This run uses the ASAP7 PDK with modified .lib files. The gates' delay, capacitance and power values were changed, so the results differ from those of the original ASAP7. The other PDK files (.lef, .gds, wire RC) are unchanged.

**src/rtl/march_bist_ctrl_if.sv**
```systemverilog
// Command, status and read-data bundle between the March BIST controller and its environment.
// Latency: none (wires only).
// Backpressure: none; the memory side accepts one command per cycle.
interface march_bist_ctrl_if #(
   parameter int DATA_WIDTH = 8,
   parameter int ADDR_WIDTH = 4,
   parameter int CNT_WIDTH  = 8
);
   logic                  start;
   logic                  mem_write_read;
   logic [ADDR_WIDTH-1:0] mem_address;
   logic [DATA_WIDTH-1:0] mem_wdata;
   logic [DATA_WIDTH-1:0] mem_rdata;
   logic                  busy;
   logic                  done;
   logic                  fail;
   logic [ADDR_WIDTH-1:0] fail_addr;
   logic [2:0]            fail_elem;
   logic [DATA_WIDTH-1:0] fail_data;
   logic [CNT_WIDTH-1:0]  fail_count;

   // controller side: drives memory commands and status
   modport master (
      input  start, mem_rdata,
      output mem_write_read, mem_address, mem_wdata,
      output busy, done, fail, fail_addr, fail_elem, fail_data, fail_count
   );

   // test-mode top / memory side
   modport slave (
      output start, mem_rdata,
      input  mem_write_read, mem_address, mem_wdata,
      input  busy, done, fail, fail_addr, fail_elem, fail_data, fail_count
   );
endinterface

```
**src/rtl/march_bist_ctrl.sv**
```systemverilog
// March C- BIST controller: six March elements over the memory, one command per cycle, first-fail capture.
// Latency: first command two cycles after start is sampled; compare two cycles after each read; done 10N+5 cycles after start.
// Backpressure: none; commands stream without stalls and start is ignored while a test is in progress.
module march_bist_ctrl #(
   parameter int DATA_WIDTH = 8,
   parameter int ADDR_WIDTH = 4,
   parameter int LAST_ADDR  = 2**ADDR_WIDTH-1,
   parameter int CNT_WIDTH  = 8
) (
   input  logic              clk,
   input  logic              rst_n,
   march_bist_ctrl_if.master bus
);

   localparam logic [1:0] S_IDLE  = 2'd0;
   localparam logic [1:0] S_RUN   = 2'd1;
   localparam logic [1:0] S_DRAIN = 2'd2;
   localparam logic [1:0] S_DONE  = 2'd3;

   localparam logic [ADDR_WIDTH-1:0] LAST_A = ADDR_WIDTH'(LAST_ADDR);
   localparam logic [ADDR_WIDTH-1:0] ONE_A  = ADDR_WIDTH'(1);
   // Drain spans both command registers, both tag stages and the compare register.
   localparam logic [2:0]            DRAIN_LAST = 3'd4;

   logic [1:0]            state_q, state_d;
   logic [2:0]            elem_q, elem_d;
   logic [ADDR_WIDTH-1:0] addr_q, addr_d;
   logic                  op_q, op_d;
   logic [2:0]            drain_q, drain_d;
   logic                  clear_stat;

   logic                  two_op, down, last_op, addr_end;
   logic                  g_vld, g_wr, g_bg;
   logic [DATA_WIDTH-1:0] g_data;

   logic                  s1_vld_q, s1_wr_q;
   logic [ADDR_WIDTH-1:0] s1_addr_q;
   logic [DATA_WIDTH-1:0] s1_exp_q, wdata_q;
   logic [2:0]            s1_elem_q;

   logic                  wr2_q, rd2_q;
   logic [ADDR_WIDTH-1:0] addr2_q;
   logic [DATA_WIDTH-1:0] exp2_q;
   logic [2:0]            elem2_q;

   logic                  t1_rd_q, t2_rd_q;
   logic [DATA_WIDTH-1:0] t1_exp_q, t2_exp_q;
   logic [ADDR_WIDTH-1:0] t1_addr_q, t2_addr_q;
   logic [2:0]            t1_elem_q, t2_elem_q;

   logic                  busy_q, done_q, fail_q, miss;
   logic [ADDR_WIDTH-1:0] fail_addr_q;
   logic [2:0]            fail_elem_q;
   logic [DATA_WIDTH-1:0] fail_data_q;
   logic [CNT_WIDTH-1:0]  fail_cnt_q;

   // Generator stage G. E0 is w0 and E5 is r0; E1..E4 are read-then-write pairs.
   // Odd elements read 0 / write 1, even ones read 1 / write 0; E3/E4 walk downwards.
   assign two_op   = (elem_q != 3'd0) && (elem_q != 3'd5);
   assign down     = (elem_q == 3'd3) || (elem_q == 3'd4);
   assign g_vld    = (state_q == S_RUN);
   assign g_wr     = two_op ? op_q : (elem_q == 3'd0);
   assign g_bg     = two_op & ~(elem_q[0] ^ op_q);
   assign g_data   = {DATA_WIDTH{g_bg}};
   assign last_op  = ~two_op | op_q;
   assign addr_end = down ? (addr_q == '0) : (addr_q == LAST_A);

   // Next-state: op within element, then address, then element; end found by compare, never by wrap.
   always_comb begin
      state_d    = state_q;
      elem_d     = elem_q;
      addr_d     = addr_q;
      op_d       = op_q;
      drain_d    = drain_q;
      clear_stat = 1'b0;
      case (state_q)
         S_IDLE, S_DONE: begin
            if (bus.start) begin
               state_d    = S_RUN;
               elem_d     = 3'd0;
               addr_d     = '0;
               op_d       = 1'b0;
               clear_stat = 1'b1;
            end
         end
         S_RUN: begin
            if (!last_op) begin
               op_d = 1'b1;
            end else begin
               op_d = 1'b0;
               if (!addr_end) begin
                  addr_d = down ? (addr_q - ONE_A) : (addr_q + ONE_A);
               end else if (elem_q == 3'd5) begin
                  state_d = S_DRAIN;
                  drain_d = 3'd0;
               end else begin
                  elem_d = elem_q + 3'd1;
                  addr_d = ((elem_q == 3'd2) || (elem_q == 3'd3)) ? LAST_A : '0;
               end
            end
         end
         S_DRAIN: begin
            if (drain_q == DRAIN_LAST) state_d = S_DONE;
            else                       drain_d = drain_q + 3'd1;
         end
         default: state_d = S_IDLE;
      endcase
   end

   // FSM, sequence counters and busy/done flags.
   always_ff @(posedge clk or negedge rst_n) begin
      if (!rst_n) begin
         state_q <= S_IDLE;
         elem_q  <= 3'd0;
         addr_q  <= '0;
         op_q    <= 1'b0;
         drain_q <= 3'd0;
         busy_q  <= 1'b0;
         done_q  <= 1'b0;
      end else begin
         state_q <= state_d;
         elem_q  <= elem_d;
         addr_q  <= addr_d;
         op_q    <= op_d;
         drain_q <= drain_d;
         busy_q  <= (state_d == S_RUN) || (state_d == S_DRAIN);
         done_q  <= (state_d == S_DONE);
      end
   end

   // Two command registers: write data leaves one cycle ahead of its command; address holds when idle.
   always_ff @(posedge clk or negedge rst_n) begin
      if (!rst_n) begin
         s1_vld_q  <= 1'b0;
         s1_wr_q   <= 1'b0;
         s1_addr_q <= '0;
         s1_exp_q  <= '0;
         s1_elem_q <= 3'd0;
         wdata_q   <= '0;
         wr2_q     <= 1'b0;
         rd2_q     <= 1'b0;
         addr2_q   <= '0;
         exp2_q    <= '0;
         elem2_q   <= 3'd0;
      end else begin
         s1_vld_q  <= g_vld;
         s1_wr_q   <= g_vld & g_wr;
         s1_addr_q <= addr_q;
         s1_exp_q  <= g_data;
         s1_elem_q <= elem_q;
         wdata_q   <= (g_vld && g_wr) ? g_data : '0;
         wr2_q     <= s1_vld_q & s1_wr_q;
         rd2_q     <= s1_vld_q & ~s1_wr_q;
         exp2_q    <= s1_exp_q;
         elem2_q   <= s1_elem_q;
         if (s1_vld_q) addr2_q <= s1_addr_q;
      end
   end

   // Read tags follow the memory's two-cycle read latency so the compare sees the matching data.
   always_ff @(posedge clk or negedge rst_n) begin
      if (!rst_n) begin
         t1_rd_q   <= 1'b0;
         t1_exp_q  <= '0;
         t1_addr_q <= '0;
         t1_elem_q <= 3'd0;
         t2_rd_q   <= 1'b0;
         t2_exp_q  <= '0;
         t2_addr_q <= '0;
         t2_elem_q <= 3'd0;
      end else begin
         t1_rd_q   <= rd2_q;
         t1_exp_q  <= exp2_q;
         t1_addr_q <= addr2_q;
         t1_elem_q <= elem2_q;
         t2_rd_q   <= t1_rd_q;
         t2_exp_q  <= t1_exp_q;
         t2_addr_q <= t1_addr_q;
         t2_elem_q <= t1_elem_q;
      end
   end

   assign miss = t2_rd_q && (bus.mem_rdata != t2_exp_q);

   // Sticky fail status: count saturates, diagnostics freeze at the first miscompare of a run.
   always_ff @(posedge clk or negedge rst_n) begin
      if (!rst_n) begin
         fail_q      <= 1'b0;
         fail_cnt_q  <= '0;
         fail_addr_q <= '0;
         fail_elem_q <= 3'd0;
         fail_data_q <= '0;
      end else if (clear_stat) begin
         fail_q      <= 1'b0;
         fail_cnt_q  <= '0;
         fail_addr_q <= '0;
         fail_elem_q <= 3'd0;
         fail_data_q <= '0;
      end else if (miss) begin
         fail_q <= 1'b1;
         if (fail_cnt_q != {CNT_WIDTH{1'b1}}) fail_cnt_q <= fail_cnt_q + CNT_WIDTH'(1);
         if (!fail_q) begin
            fail_addr_q <= t2_addr_q;
            fail_elem_q <= t2_elem_q;
            fail_data_q <= bus.mem_rdata;
         end
      end
   end

   assign bus.mem_write_read = wr2_q;
   assign bus.mem_address    = addr2_q;
   assign bus.mem_wdata      = wdata_q;
   assign bus.busy           = busy_q;
   assign bus.done           = done_q;
   assign bus.fail           = fail_q;
   assign bus.fail_addr      = fail_addr_q;
   assign bus.fail_elem      = fail_elem_q;
   assign bus.fail_data      = fail_data_q;
   assign bus.fail_count     = fail_cnt_q;

endmodule
```
**src/flat_wrapper.sv**
```systemverilog
// flat-port wrapper written by rule: the top's interface ports become plain ports
module march_bist_ctrl_flat 
#(
   parameter int DATA_WIDTH = 8,
   parameter int ADDR_WIDTH = 4,
   parameter int LAST_ADDR  = 2**ADDR_WIDTH-1,
   parameter int CNT_WIDTH  = 8
)
  (clk, rst_n, bus_start, bus_mem_rdata, bus_mem_write_read, bus_mem_address, bus_mem_wdata, bus_busy, bus_done, bus_fail, bus_fail_addr, bus_fail_elem, bus_fail_data, bus_fail_count);
  march_bist_ctrl_if #(.DATA_WIDTH(DATA_WIDTH), .ADDR_WIDTH(ADDR_WIDTH), .CNT_WIDTH(CNT_WIDTH)) bus_i ();
  input  logic clk;
  input  logic rst_n;
  input wire logic [$bits(bus_i.start)-1:0] bus_start;
  input wire logic [$bits(bus_i.mem_rdata)-1:0] bus_mem_rdata;
  output wire logic [$bits(bus_i.mem_write_read)-1:0] bus_mem_write_read;
  output wire logic [$bits(bus_i.mem_address)-1:0] bus_mem_address;
  output wire logic [$bits(bus_i.mem_wdata)-1:0] bus_mem_wdata;
  output wire logic [$bits(bus_i.busy)-1:0] bus_busy;
  output wire logic [$bits(bus_i.done)-1:0] bus_done;
  output wire logic [$bits(bus_i.fail)-1:0] bus_fail;
  output wire logic [$bits(bus_i.fail_addr)-1:0] bus_fail_addr;
  output wire logic [$bits(bus_i.fail_elem)-1:0] bus_fail_elem;
  output wire logic [$bits(bus_i.fail_data)-1:0] bus_fail_data;
  output wire logic [$bits(bus_i.fail_count)-1:0] bus_fail_count;
  assign bus_i.start = bus_start;
  assign bus_i.mem_rdata = bus_mem_rdata;
  assign bus_mem_write_read = bus_i.mem_write_read;
  assign bus_mem_address = bus_i.mem_address;
  assign bus_mem_wdata = bus_i.mem_wdata;
  assign bus_busy = bus_i.busy;
  assign bus_done = bus_i.done;
  assign bus_fail = bus_i.fail;
  assign bus_fail_addr = bus_i.fail_addr;
  assign bus_fail_elem = bus_i.fail_elem;
  assign bus_fail_data = bus_i.fail_data;
  assign bus_fail_count = bus_i.fail_count;
  march_bist_ctrl #(.DATA_WIDTH(DATA_WIDTH), .ADDR_WIDTH(ADDR_WIDTH), .LAST_ADDR(LAST_ADDR), .CNT_WIDTH(CNT_WIDTH)) u_core (.clk(clk), .rst_n(rst_n), .bus(bus_i));
endmodule
```
**config.mk**
```make
export PLATFORM = asap7
export DESIGN_NAME = march_bist_ctrl_flat
export DESIGN_NICKNAME = d
export VERILOG_FILES = /design/src/rtl/march_bist_ctrl_if.sv /design/src/rtl/march_bist_ctrl.sv /design/src/flat_wrapper.sv
export SDC_FILE = /design/constraint.sdc
export NUM_CORES = 1
export LEC_CHECK = 0
export BUFFER_PORTS_ARGS = -buffer_cell BUFx2_ASAP7_75t_R
export CORE_MARGIN = 2
export CORE_UTILIZATION = 30
export CORNER = TC
export CTS_BUF_LIST = BUFx16f_ASAP7_75t_R
export DETAILED_ROUTE_END_ITERATION = 12
export PLACE_DENSITY = 0.56
export SYNTH_ARGS = -nofsm -noshare
export SYNTH_HDL_FRONTEND = slang
export SYNTH_SLANG_ARGS = --single-unit
export TC_NLDM_LIB_FILES = /design/modified/asap7sc7p5t_AO_RVT_TT_nldm_211120.lib /design/modified/asap7sc7p5t_INVBUF_RVT_TT_nldm_220122.lib /design/modified/asap7sc7p5t_OA_RVT_TT_nldm_211120.lib /design/modified/asap7sc7p5t_SIMPLE_RVT_TT_nldm_211120.lib /design/modified/asap7sc7p5t_SEQ_RVT_TT_nldm_220123.lib
```
**constraint.sdc**
```tcl
# times in ps, capacitances in fF
create_clock -name clk -period 275 [get_ports clk]
set_input_delay 55 -clock clk [delete_from_list [all_inputs] [get_ports clk]]
set_output_delay 55 -clock clk [all_outputs]
set_load 5 [all_outputs]
```
**asap7_excerpts/config.mk**
```make
# Excerpt of asap7/config.mk
# A value set with ?= is a default, which the design's own settings replace.
export DONT_USE_CELLS          = *x1p*_ASAP7* *xp*_ASAP7*
export DONT_USE_CELLS          += SDF* ICG*
export IO_PLACER_H             ?= M4
export IO_PLACER_V             ?= M5
export PLACE_DENSITY ?= 0.60
export MIN_ROUTING_LAYER       ?= M2
export MIN_CLK_ROUTING_LAYER   ?= M4
export MAX_ROUTING_LAYER       ?= M7
```
**asap7_excerpts/tech.lef**
```lef
# Excerpt of asap7/lef/asap7_tech_1x_201209.lef
LAYER M2
  TYPE ROUTING ;
  DIRECTION HORIZONTAL ;
  WIDTH 0.018 ;
  PITCH 0.045 0.036 ;
END M2
LAYER M3
  TYPE ROUTING ;
  DIRECTION VERTICAL ;
  PITCH 0.036 ;
  WIDTH 0.018 ;
END M3
LAYER M4
  TYPE ROUTING ;
  DIRECTION HORIZONTAL ;
  PITCH 0.048 ;
  WIDTH 0.024 ;
END M4
LAYER M5
  TYPE ROUTING ;
  DIRECTION VERTICAL ;
  PITCH 0.048 ;
  WIDTH 0.024 ;
END M5
LAYER M6
  TYPE ROUTING ;
  DIRECTION HORIZONTAL ;
  PITCH 0.064 ;
  WIDTH 0.032 ;
END M6
LAYER M7
  TYPE ROUTING ;
  DIRECTION VERTICAL ;
  PITCH 0.064 ;
  WIDTH 0.032 ;
  TYPE ROUTING ;
  DIRECTION VERTICAL ;
END M7
# Excerpt of asap7/lef/asap7sc7p5t_28_R_1x_220121a.lef
SITE asap7sc7p5t
  CLASS CORE ;
  SIZE 0.054 BY 0.270 ;
END asap7sc7p5t
```
**asap7_excerpts/setRC.tcl**
```tcl
# Excerpt of asap7/setRC.tcl
# Resistance in kohm and capacitance in fF, per um of wire. Final timing uses extracted values instead.
set_layer_rc -layer M2 -resistance 4.62311E-02 -capacitance 1.84542E-01
set_layer_rc -layer M3 -resistance 3.63251E-02 -capacitance 1.53955E-01
set_layer_rc -layer M4 -resistance 2.03083E-02 -capacitance 1.89434E-01
set_layer_rc -layer M5 -resistance 1.93005E-02 -capacitance 1.71593E-01
set_layer_rc -layer M6 -resistance 1.18619E-02 -capacitance 1.76146E-01
set_layer_rc -layer M7 -resistance 1.25311E-02 -capacitance 1.47030E-01
set_wire_rc -signal -resistance 3.23151E-02 -capacitance 1.73323E-01
set_wire_rc -clock -resistance 5.13971E-02 -capacitance 1.44549E-01
```
**asap7_excerpts/modified/cells.lib**
```liberty
/* Modified .lib (not the original ASAP7 values) */
/* An excerpt, not the whole library; the values are the modified ones that the flow read. It holds,
   for a selection of cell families, the type with the most instances after synthesis. It also
   covers part of the worst setup path after synthesis. Some of that path's arcs have their delay
   table, with only the index points near the path's slews and loads. Where several tables fit an
   arc's edges, the slowest sets its delay; tables that set no delay on this path are left out.
   Further tables are examples, with their first few index points only. Units and nominal
   conditions, the same in each file, are given once. Other cells, attributes and tables are
   omitted. */
/* /design/modified/asap7sc7p5t_AO_RVT_TT_nldm_211120.lib (modified) */
library (asap7sc7p5t_AO_RVT_TT_nldm_211120) {
  delay_model : table_lookup;
  capacitive_load_unit (1,ff);
  leakage_power_unit : "1pW";
  time_unit : "1ps";
  voltage_unit : "1V";
  input_threshold_pct_fall : 50;
  input_threshold_pct_rise : 50;
  nom_voltage : 0.7;
  output_threshold_pct_fall : 50;
  output_threshold_pct_rise : 50;
  slew_lower_threshold_pct_fall : 10;
  slew_lower_threshold_pct_rise : 10;
  slew_upper_threshold_pct_fall : 90;
  slew_upper_threshold_pct_rise : 90;
  lu_table_template (delay_template_7x7_x1) {
    variable_1 : input_net_transition;
    variable_2 : total_output_net_capacitance;
  }
  cell (AO21x1_ASAP7_75t_R) {
    area : 0.08748;
    leakage_power () {
      value : 252.373;
    }
    pin (Y) {
      direction : output;
      function : "(A1 * A2) + (B)";
      timing () {
        related_pin : "A1";
        timing_sense : positive_unate;
        timing_type : combinational;
        cell_rise (delay_template_7x7_x1) {
          index_1 ("5, 10");
          index_2 ("0.72, 1.44, 2.88");
          values ( \
            "13.6311, 16.3065, 21.1681", \
            "14.5368, 17.211, 22.068" \
          );
        }
      }
    }
    pin (A1) {
      direction : input;
      capacitance : 0.405898;
    }
    pin (A2) {
      direction : input;
      capacitance : 0.416115;
    }
    pin (B) {
      direction : input;
      capacitance : 0.416638;
    }
  }
}
/* /design/modified/asap7sc7p5t_INVBUF_RVT_TT_nldm_220122.lib (modified) */
library (asap7sc7p5t_INVBUF_RVT_TT_nldm_211120) {
  lu_table_template (delay_template_7x7_x1) {
    variable_1 : input_net_transition;
    variable_2 : total_output_net_capacitance;
  }
  power_lut_template (power_template_7x7_x1) {
    variable_1 : input_transition_time;
    variable_2 : total_output_net_capacitance;
  }
  cell (BUFx2_ASAP7_75t_R) {
    area : 0.0729;
    leakage_power () {
      value : 184.175;
    }
    pin (Y) {
      direction : output;
      function : "A";
    }
    pin (A) {
      direction : input;
      capacitance : 0.59305;
    }
  }
  cell (BUFx6f_ASAP7_75t_R) {
    area : 0.1458;
    pin (Y) {
      direction : output;
      function : "A";
      timing () {
        related_pin : "A";
        timing_sense : positive_unate;
        timing_type : combinational;
        cell_fall (delay_template_7x7_x1) {
          index_1 ("10, 20");
          index_2 ("5.76, 11.52");
          values ( \
            "13.5566, 16.1184", \
            "15.9657, 18.5278" \
          );
        }
      }
    }
    pin (A) {
      direction : input;
      capacitance : 1.33519;
    }
  }
  cell (INVx1_ASAP7_75t_R) {
    area : 0.04374;
    leakage_power () {
      value : 79.8077;
    }
    pin (Y) {
      direction : output;
      function : "!A";
      timing () {
        related_pin : "A";
        timing_sense : negative_unate;
        timing_type : combinational;
        cell_rise (delay_template_7x7_x1) {
          index_1 ("5, 10");
          index_2 ("0.72, 1.44");
          values ( \
            "4.3515, 6.19999", \
            "5.4806, 7.31802" \
          );
        }
      }
      internal_power () {
        related_pin : "A";
        rise_power (power_template_7x7_x1) {
          index_1 ("5, 10");
          index_2 ("0.72, 1.44, 2.88");
          values ( \
            "0.137381, 0.140975, 0.143404", \
            "0.131348, 0.134739, 0.135777" \
          );
        }
      }
    }
    pin (A) {
      direction : input;
      capacitance : 0.632327;
    }
  }
}
/* /design/modified/asap7sc7p5t_OA_RVT_TT_nldm_211120.lib (modified) */
library (asap7sc7p5t_OA_RVT_TT_nldm_211120) {
  lu_table_template (delay_template_7x7_x1) {
    variable_1 : input_net_transition;
    variable_2 : total_output_net_capacitance;
  }
  power_lut_template (power_template_7x7_x1) {
    variable_1 : input_transition_time;
    variable_2 : total_output_net_capacitance;
  }
  cell (OA211x2_ASAP7_75t_R) {
    area : 0.11664;
    pin (Y) {
      direction : output;
      function : "(A1 * B * C) + (A2 * B * C)";
      timing () {
        related_pin : "B";
        timing_sense : positive_unate;
        timing_type : combinational;
        when : "(A1 * !A2 * C)";
        cell_rise (delay_template_7x7_x1) {
          index_1 ("10, 20");
          index_2 ("1.44, 2.88");
          values ( \
            "30.1308, 34.5627", \
            "32.69, 37.1198" \
          );
        }
      }
    }
    pin (A1) {
      direction : input;
      capacitance : 0.444164;
    }
    pin (A2) {
      direction : input;
      capacitance : 0.470386;
    }
    pin (B) {
      direction : input;
      capacitance : 0.358369;
    }
    pin (C) {
      direction : input;
      capacitance : 0.368053;
    }
  }
  cell (OA21x2_ASAP7_75t_R) {
    area : 0.10206;
    leakage_power () {
      value : 232.947;
    }
    pin (Y) {
      direction : output;
      function : "(A1 * B) + (A2 * B)";
      internal_power () {
        related_pin : "B";
        when : "(!A1 * A2)";
        rise_power (power_template_7x7_x1) {
          index_1 ("5, 10, 20");
          index_2 ("1.44, 2.88, 5.76");
          values ( \
            "0.169916, 0.178127, 0.186458", \
            "0.166293, 0.174257, 0.182801", \
            "0.1622, 0.165886, 0.175166" \
          );
        }
      }
    }
    pin (A1) {
      direction : input;
      capacitance : 0.504762;
    }
    pin (A2) {
      direction : input;
      capacitance : 0.532251;
    }
    pin (B) {
      direction : input;
      capacitance : 0.521115;
    }
  }
}
/* /design/modified/asap7sc7p5t_SIMPLE_RVT_TT_nldm_211120.lib (modified) */
library (asap7sc7p5t_SIMPLE_RVT_TT_nldm_211120) {
  lu_table_template (delay_template_7x7_x1) {
    variable_1 : input_net_transition;
    variable_2 : total_output_net_capacitance;
  }
  cell (AND2x4_ASAP7_75t_R) {
    area : 0.1458;
    pin (Y) {
      direction : output;
      function : "(A * B)";
      timing () {
        related_pin : "B";
        timing_sense : positive_unate;
        timing_type : combinational;
        cell_fall (delay_template_7x7_x1) {
          index_1 ("5, 10");
          index_2 ("2.88, 5.76");
          values ( \
            "17.9499, 20.9212", \
            "19.554, 22.5581" \
          );
        }
      }
    }
    pin (A) {
      direction : input;
      capacitance : 1.00236;
    }
    pin (B) {
      direction : input;
      capacitance : 0.966689;
    }
  }
  cell (AND3x1_ASAP7_75t_R) {
    area : 0.08748;
    leakage_power () {
      value : 174.315;
    }
    pin (Y) {
      direction : output;
      function : "(A * B * C)";
    }
    pin (A) {
      direction : input;
      capacitance : 0.57796;
    }
    pin (B) {
      direction : input;
      capacitance : 0.541955;
    }
    pin (C) {
      direction : input;
      capacitance : 0.541244;
    }
  }
  cell (FAx1_ASAP7_75t_R) {
    area : 0.20412;
    leakage_power () {
      value : 246.139;
    }
    pin (CON) {
      direction : output;
      function : "(!A * !B) + (!A * !CI) + (!B * !CI)";
      timing () {
        related_pin : "A";
        timing_sense : negative_unate;
        timing_type : combinational;
        cell_rise (delay_template_7x7_x1) {
          index_1 ("5, 10, 20");
          index_2 ("0.72, 1.44, 2.88");
          values ( \
            "22.9266, 29.652, 43.0293", \
            "24.8363, 31.6259, 44.9868", \
            "28.2534, 35.0346, 48.4487" \
          );
        }
      }
    }
    pin (SN) {
      direction : output;
      function : "(A * B * !CI) + (A * !B * CI) + (!A * B * CI) + (!A * !B * !CI)";
    }
    pin (A) {
      direction : input;
      capacitance : 1.49811;
    }
    pin (B) {
      direction : input;
      capacitance : 1.6373;
    }
    pin (CI) {
      direction : input;
      capacitance : 1.22546;
    }
  }
  cell (NAND2x1_ASAP7_75t_R) {
    area : 0.08748;
    leakage_power () {
      value : 109.483;
    }
    pin (Y) {
      direction : output;
      function : "(!A) + (!B)";
      timing () {
        related_pin : "B";
        timing_sense : negative_unate;
        timing_type : combinational;
        cell_rise (delay_template_7x7_x1) {
          index_1 ("5, 10, 20");
          index_2 ("0.72, 1.44");
          values ( \
            "7.82967, 10.6788", \
            "9.45066, 12.2468", \
            "12.3768, 15.6053" \
          );
        }
      }
    }
    pin (A) {
      direction : input;
      capacitance : 0.831754;
    }
    pin (B) {
      direction : input;
      capacitance : 0.831878;
    }
  }
  cell (NOR2x1_ASAP7_75t_R) {
    area : 0.08748;
    leakage_power () {
      value : 78.7803;
    }
    pin (Y) {
      direction : output;
      function : "(!A * !B)";
      timing () {
        related_pin : "A";
        timing_sense : negative_unate;
        timing_type : combinational;
        cell_rise (delay_template_7x7_x1) {
          index_1 ("5, 10, 20");
          index_2 ("0.72, 1.44");
          values ( \
            "7.02708, 9.15136", \
            "8.16553, 10.3066", \
            "9.97305, 12.3555" \
          );
        }
      }
    }
    pin (A) {
      direction : input;
      capacitance : 0.730993;
    }
    pin (B) {
      direction : input;
      capacitance : 0.742541;
    }
  }
  cell (OR3x1_ASAP7_75t_R) {
    area : 0.08748;
    leakage_power () {
      value : 194.609;
    }
    pin (Y) {
      direction : output;
      function : "(A) + (B) + (C)";
    }
    pin (A) {
      direction : input;
      capacitance : 0.538273;
    }
    pin (B) {
      direction : input;
      capacitance : 0.503286;
    }
    pin (C) {
      direction : input;
      capacitance : 0.503547;
    }
  }
  cell (OR4x1_ASAP7_75t_R) {
    area : 0.10206;
    pin (Y) {
      direction : output;
      function : "(A) + (B) + (C) + (D)";
      timing () {
        related_pin : "D";
        timing_sense : positive_unate;
        timing_type : combinational;
        cell_fall (delay_template_7x7_x1) {
          index_1 ("5, 10, 20");
          index_2 ("0.72, 1.44");
          values ( \
            "32.6399, 36.2629", \
            "33.5393, 37.1511", \
            "35.1986, 38.829" \
          );
        }
      }
    }
    pin (A) {
      direction : input;
      capacitance : 0.542519;
    }
    pin (B) {
      direction : input;
      capacitance : 0.502188;
    }
    pin (C) {
      direction : input;
      capacitance : 0.498477;
    }
    pin (D) {
      direction : input;
      capacitance : 0.516181;
    }
  }
  cell (TIEHIx1_ASAP7_75t_R) {
    area : 0.04374;
    leakage_power () {
      value : 1.47308;
    }
    pin (H) {
      direction : output;
      function : "1";
    }
  }
  cell (XNOR2x2_ASAP7_75t_R) {
    area : 0.16038;
    leakage_power () {
      value : 402.113;
    }
    pin (Y) {
      direction : output;
      function : "(A * B) + (!A * !B)";
      timing () {
        related_pin : "A";
        timing_sense : positive_unate;
        timing_type : combinational;
        when : "B";
        cell_rise (delay_template_7x7_x1) {
          index_1 ("5, 10, 20");
          index_2 ("1.44, 2.88");
          values ( \
            "15.8643, 18.5416", \
            "16.7008, 19.3777", \
            "18.3294, 20.9975" \
          );
        }
      }
    }
    pin (A) {
      direction : input;
      capacitance : 0.826757;
    }
    pin (B) {
      direction : input;
      capacitance : 0.799296;
    }
  }
}
/* /design/modified/asap7sc7p5t_SEQ_RVT_TT_nldm_220123.lib (modified) */
library (asap7sc7p5t_SEQ_RVT_TT_nldm_220123) {
  lu_table_template (delay_template_7x7) {
    variable_1 : input_net_transition;
    variable_2 : total_output_net_capacitance;
  }
  power_lut_template (passive_power_template_7x1) {
    variable_1 : input_transition_time;
  }
  cell (DFFASRHQNx1_ASAP7_75t_R) {
    area : 0.37908;
    leakage_power () {
      value : 320.296;
    }
    pin (QN) {
      direction : output;
      function : "IQN";
      timing () {
        related_pin : "CLK";
        timing_sense : non_unate;
        timing_type : rising_edge;
        cell_rise (delay_template_7x7) {
          index_1 ("5, 10");
          index_2 ("0.72, 1.44");
          values ( \
            "37.4388, 41.225", \
            "38.6978, 42.4828" \
          );
        }
      }
    }
    pin (CLK) {
      direction : input;
      capacitance : 0.513818;
      internal_power () {
        when : "(!D * !RESETN * !SETN * !QN)";
        rise_power (passive_power_template_7x1) {
          index_1 ("5, 10");
          values ( \
            "0.296386, 0.29316" \
          );
        }
      }
    }
    pin (D) {
      direction : input;
      capacitance : 0.623464;
    }
    pin (RESETN) {
      direction : input;
      capacitance : 0.821167;
    }
    pin (SETN) {
      direction : input;
      capacitance : 1.19819;
    }
    ff (IQN,IQNN) {
      clear : "!SETN";
      clocked_on : "CLK";
      next_state : "!D";
      preset : "!RESETN";
    }
  }
}
```
The following results are with the modified .lib, not the original.
Cells and area after synthesis, for the excerpt's cell types
- cells by type (cell type ; count ; area (sq um)):
    DFFASRHQNx1 ; 78 ; 29.568
    INVx1 ; 70 ; 3.062
    OA21x2 ; 21 ; 2.143
    NAND2x1 ; 21 ; 1.837
    AND3x1 ; 20 ; 1.750
    BUFx2 ; 20 ; 1.458
    NOR2x1 ; 17 ; 1.487
    AO21x1 ; 13 ; 1.137
    OR3x1 ; 12 ; 1.050
    OA211x2 ; 11 ; 1.283
    XNOR2x2 ; 7 ; 1.123
    OR4x1 ; 4 ; 0.408
    BUFx6f ; 3 ; 0.437
    FAx1 ; 1 ; 0.204
    AND2x4 ; 1 ; 0.146
    TIEHIx1 ; 1 ; 0.044
    other types (15) ; 57 ; 6.167
    total ; 357 ; 53.304

Cell delays on the worst setup path before layout
OpenSTA, ideal clock, no wires.
- path type: in2reg
- input arrival: 55.0 ps
- arcs (cell type ; arc ; transitions ; slew at the input (ps) ; output load (fF) ; arc delay (ps) ; arrival at the output (ps)):
    OR4x1 ; D -> Y ; fall -> fall ; 0.0 ; 0.50 ; 30.6 ; 85.6
    OR4x1 ; C -> Y ; fall -> fall ; 11.1 ; 0.36 ; 31.3 ; 117.0
    OA211x2 ; C -> Y ; fall -> fall ; 10.2 ; 1.34 ; 41.1 ; 158.1
    BUFx6f ; A -> Y ; fall -> fall ; 16.3 ; 6.27 ; 15.3 ; 173.4
    AND2x4 ; B -> Y ; fall -> fall ; 8.1 ; 4.33 ; 20.5 ; 193.8
    BUFx6f ; A -> Y ; fall -> fall ; 11.9 ; 6.51 ; 14.4 ; 208.2
    NAND2x1 ; B -> Y ; fall -> rise ; 8.2 ; 0.36 ; 7.5 ; 215.6
    OA211x2 ; B -> Y ; rise -> rise ; 11.1 ; 0.70 ; 28.1 ; 243.8
    BUFx3 ; A -> Y ; rise -> rise ; 12.2 ; 0.62 ; 11.2 ; 255.0
- data arrival time: 255.0 ps
- data required time: 261.8 ps
- path slack: 6.8 ps

The following results are with the modified .lib, not the original.
==> reports/qor.tcl <==
set qor(grt_setup_unrepaired) {no}
set qor(seq_power_share) 0.349
set qor(core.rowCount) 48
set qor(routed-via-count) 3300
set qor(layout.cell_area.non_filler_sq_um) 65.6
set qor(cp_max_fo) 6
set qor(detailedRoute.firstPassIterationCount) 4
set qor(worst_pin_slew_ps) 96.5
set qor(synthesis.yosys.warnings) 1
set qor(ys_types) 31
set qor(commonest_cells_after_routing_fill_and_taps_aside) {78 x DFFASRHQNx1_ASAP7_75t_R, 78 x TIEHIx1_ASAP7_75t_R, 70 x INVx1_ASAP7_75t_R}
set qor(synthArstFlopShare) 1.00
set qor(grt_util_all_layers) 0.0395
set qor(cts_made_buffers) 9
set qor(post-route-period-util) 0.937
set qor(power_per_cell_area_nw_per_um2) 29600
set qor(overall_power_mw) 1.94
set qor(top_level_ports) 50
set qor(yosys_register_bits) 78
set qor(finish.net_count) 488
set qor(share_clk_of_total_power) 0.242
set qor(finalHoldViolations) 0
set qor(synth.cell_area_sq_um) 53.3
set qor(num_antenna_cells) 0
set qor(detail_route.wl_per_cell_um) 1.62
set qor(post_cts_hold_buffer_count) 0
set qor(run_status) {finished, final reports clean}
set qor(final_util) 0.383
set qor(io_buffer_count) 49
set qor(end_kind) {flip-flop}
set qor(start_util) 0.311
set qor(floorplan.die_area_sq_um) 300
set qor(clk_pin_slew_ps) 9
set qor(area_delta_synth_final_pct) 23.1
set qor(clock_sink_count) 78
set qor(clock-root-buffer) {BUFx16f_ASAP7_75t_R}
set qor(drt_iter0_drc) 36
set qor(grt_start_max_net_pins) 55
set qor(wire_length_of_the_first_global_routing_pass_um) 1530
set qor(timing.critical_path.required_ps) 293
set qor(leakage_nw) 60.4
set qor(switching_power_uw) 683
set qor(tritoncts) {built}
set qor(ys.flop_type) {DFFASRHQNx1_ASAP7_75t_R}
set qor(finalMaxSlewViolations) 0
set qor(finalWeightedCongestion) 0.535
set qor(clk_path_buf_depth) 2
set qor(die_width_um) 17.3
set qor(avgSynthCellArea_sq_um) 0.149
set qor(clock_skew_ps) 3.90
set qor(setup_viol) 0
set qor(dieHeight_um) 17.3
set qor(timing.setup.tns_ps) 0
set qor(post_detail_place_hpwl_um) 725
set qor(switching_share) 0.352
set qor(first_global_vias) 3015
set qor(overflow) 0
set qor(internal_power_mw) 1.26
set qor(post_route_cells_drive_above_1_share) 0.283
set qor(post_layout_min_period_ps) 258
set qor(placement.cell_area_sq_um) 61.5
set qor(share_comb_of_total_power) 0.409
set qor(routed_via_density) 5.72
set qor(wirelength_routed_um) 936
set qor(drc_errors) 0
set qor(synth-seq-area-share) 0.555
set qor(clock.fmax_ghz) 3.88
set qor(worstSkewPairLatency_ps) 34
set qor(htree_num_levels) 3
set qor(timing.setup.critical_path_class) {flip-flop to flip-flop}
set qor(slew_headroom) 0.698
set qor(synth_cells) 357
set qor(drt.antenna.violating_nets) 0
set qor(startpoint_type) {flip-flop}
set qor(cp.arrival_ps) 275
set qor(core_region_area_sq_um) 171
set qor(irDropWorstVdd_uv) 5940
set qor(worstHoldPathType) {flip-flop to flip-flop}
set qor(number_of_maximum_capacitance_constraint_violations) 0
[path summary, 6_finish.rpt]
check / startpoint / endpoint / slack (ps) / depth (start not counted)
max reg2reg: u_core.elem_q[0] / u_core.addr_q[1] / 17 / 8
max in group asynchronous: rst_n / u_core.drain_q[0] / 165 / 2
min in group asynchronous: rst_n / u_core.bus.fail_elem[1] / 37 / 1
min: u_core.s1_elem_q[2] / u_core.elem2_q[2] / 30 / 1
max: u_core.elem_q[0] / u_core.addr_q[1] / 17 / 8
min reg2reg: u_core.s1_elem_q[2] / u_core.elem2_q[2] / 30 / 1
[flip-flops by register name, indices dropped and copies added, names as in the netlist, 2 cells and up]
signal                  flops
u_core.bus.fail_count       8
u_core.bus.fail_data        8
u_core.addr_q               4
u_core.bus.fail_addr        4
u_core.bus.mem_address      4
u_core.s1_addr_q            4
u_core.t1_addr_q            4
u_core.t2_addr_q            4
u_core.bus.fail_elem        3
u_core.drain_q              3
u_core.elem2_q              3
u_core.elem_q               3
u_core.s1_elem_q            3
u_core.t1_elem_q            3
u_core.t2_elem_q            3
u_core.state_q              2
[critical path, cell delays in order, from the launching register on]
cell and delay [ps]:
DFFASRHQNx1_ASAP7_75t_R 55, NAND2x1_ASAP7_75t_R 23, NOR2x1_ASAP7_75t_R 12, OR2x2_ASAP7_75t_R 26, FAx1_ASAP7_75t_R 49, INVx1_ASAP7_75t_R 9, AND3x1_ASAP7_75t_R 22, OA21x2_ASAP7_75t_R 23
OA21x2_ASAP7_75t_R 22
[per-stage QoR]
stage	instances	worst slack, ps	hold WS, ps
global placement	559	4.11	32.6
global route	577	5.20	30.5
CTS	575	7.93	30.5
floorplan	434	6.80	32.4
detailed placement	559	1.30	32.8
finish	577	17.3	30.4
[cell type report]
| cell class | instances | area (sq um) |
|---|---|---|
| repair buffers | 61 | 4.74 |
| flip-flops and latches | 78 | 29.6 |
| multi-input cells | 178 | 18.1 |
| well taps | 96 | 2.80 |
| clock inverters | 6 | 0.729 |
| fillers | 863 | 106 |
| tie cells | 78 | 3.41 |
| inverters | 70 | 3.06 |
| clock buffers | 10 | 3.21 |
[power by group through the flow]
stage          registers, mW  clock network [mW]  logic, mW
2_1_floorplan          0.666                   0      0.712
3_3_place_gp           0.685                   0      0.786
3_5_place_dp           0.686                   0      0.794
4_1_cts                0.682               0.476      0.795
5_1_grt                0.686               0.487      0.842
6_report               0.677               0.470      0.795
[per-layer routing]
layer	global-route usage	vias to the layer above	wire length [um]
M5	0.0164	0	46
M4	0.0162	46	60
M1	-	1285	-
M6	0	0	0
M3	0.0758	146	463
M7	0	-	0
M2	0.0856	1823	365
[repair_timing]
action,in CTS,in global routing
gates resized for setup,0,0
setup buffers,0,2
setup endpoints to repair,0,1
endpoints found under the hold margin,0,0
[logic make-up (layout without fill, tap and decap cells)]
| kind of cell | after synthesis | count (layout) | synth area share |
|---|---|---|---|
| AND/OR/NAND/NOR | 104 | 104 | 0.180 |
| AO/OA/AOI/OAI | 64 | 64 | 0.130 |
| buffers and inverters | 100 | 147 | 0.104 |
| adder cells (fa/ha/maj) | 2 | 2 | 0.00629 |
| XOR/XNOR | 8 | 8 | 0.0241 |
| other | 1 | 78 | 0.000821 |
| flip-flops | 78 | 78 | 0.555 |
[synth_stat cells (3+ instances only)]
cell,count,area [sq um]
AND4x1_ASAP7_75t_R,7,0.714
OA21x2_ASAP7_75t_R,21,2.14
BUFx6f_ASAP7_75t_R,3,0.437
AO21x1_ASAP7_75t_R,13,1.14
OR2x2_ASAP7_75t_R,3,0.262
AND3x1_ASAP7_75t_R,20,1.75
AND2x2_ASAP7_75t_R,14,1.22
OR3x1_ASAP7_75t_R,12,1.05
DFFASRHQNx1_ASAP7_75t_R,78,29.6
XNOR2x2_ASAP7_75t_R,7,1.12
AOI21x1_ASAP7_75t_R,4,0.467
OA211x2_ASAP7_75t_R,11,1.28
NAND2x1_ASAP7_75t_R,21,1.84
BUFx3_ASAP7_75t_R,7,0.612
OR4x1_ASAP7_75t_R,4,0.408
AO32x1_ASAP7_75t_R,4,0.467
OAI21x1_ASAP7_75t_R,6,0.700
BUFx2_ASAP7_75t_R,20,1.46
INVx1_ASAP7_75t_R,70,3.06
NOR2x1_ASAP7_75t_R,17,1.49
No activity file was read; power rests on OpenSTA's default activity.
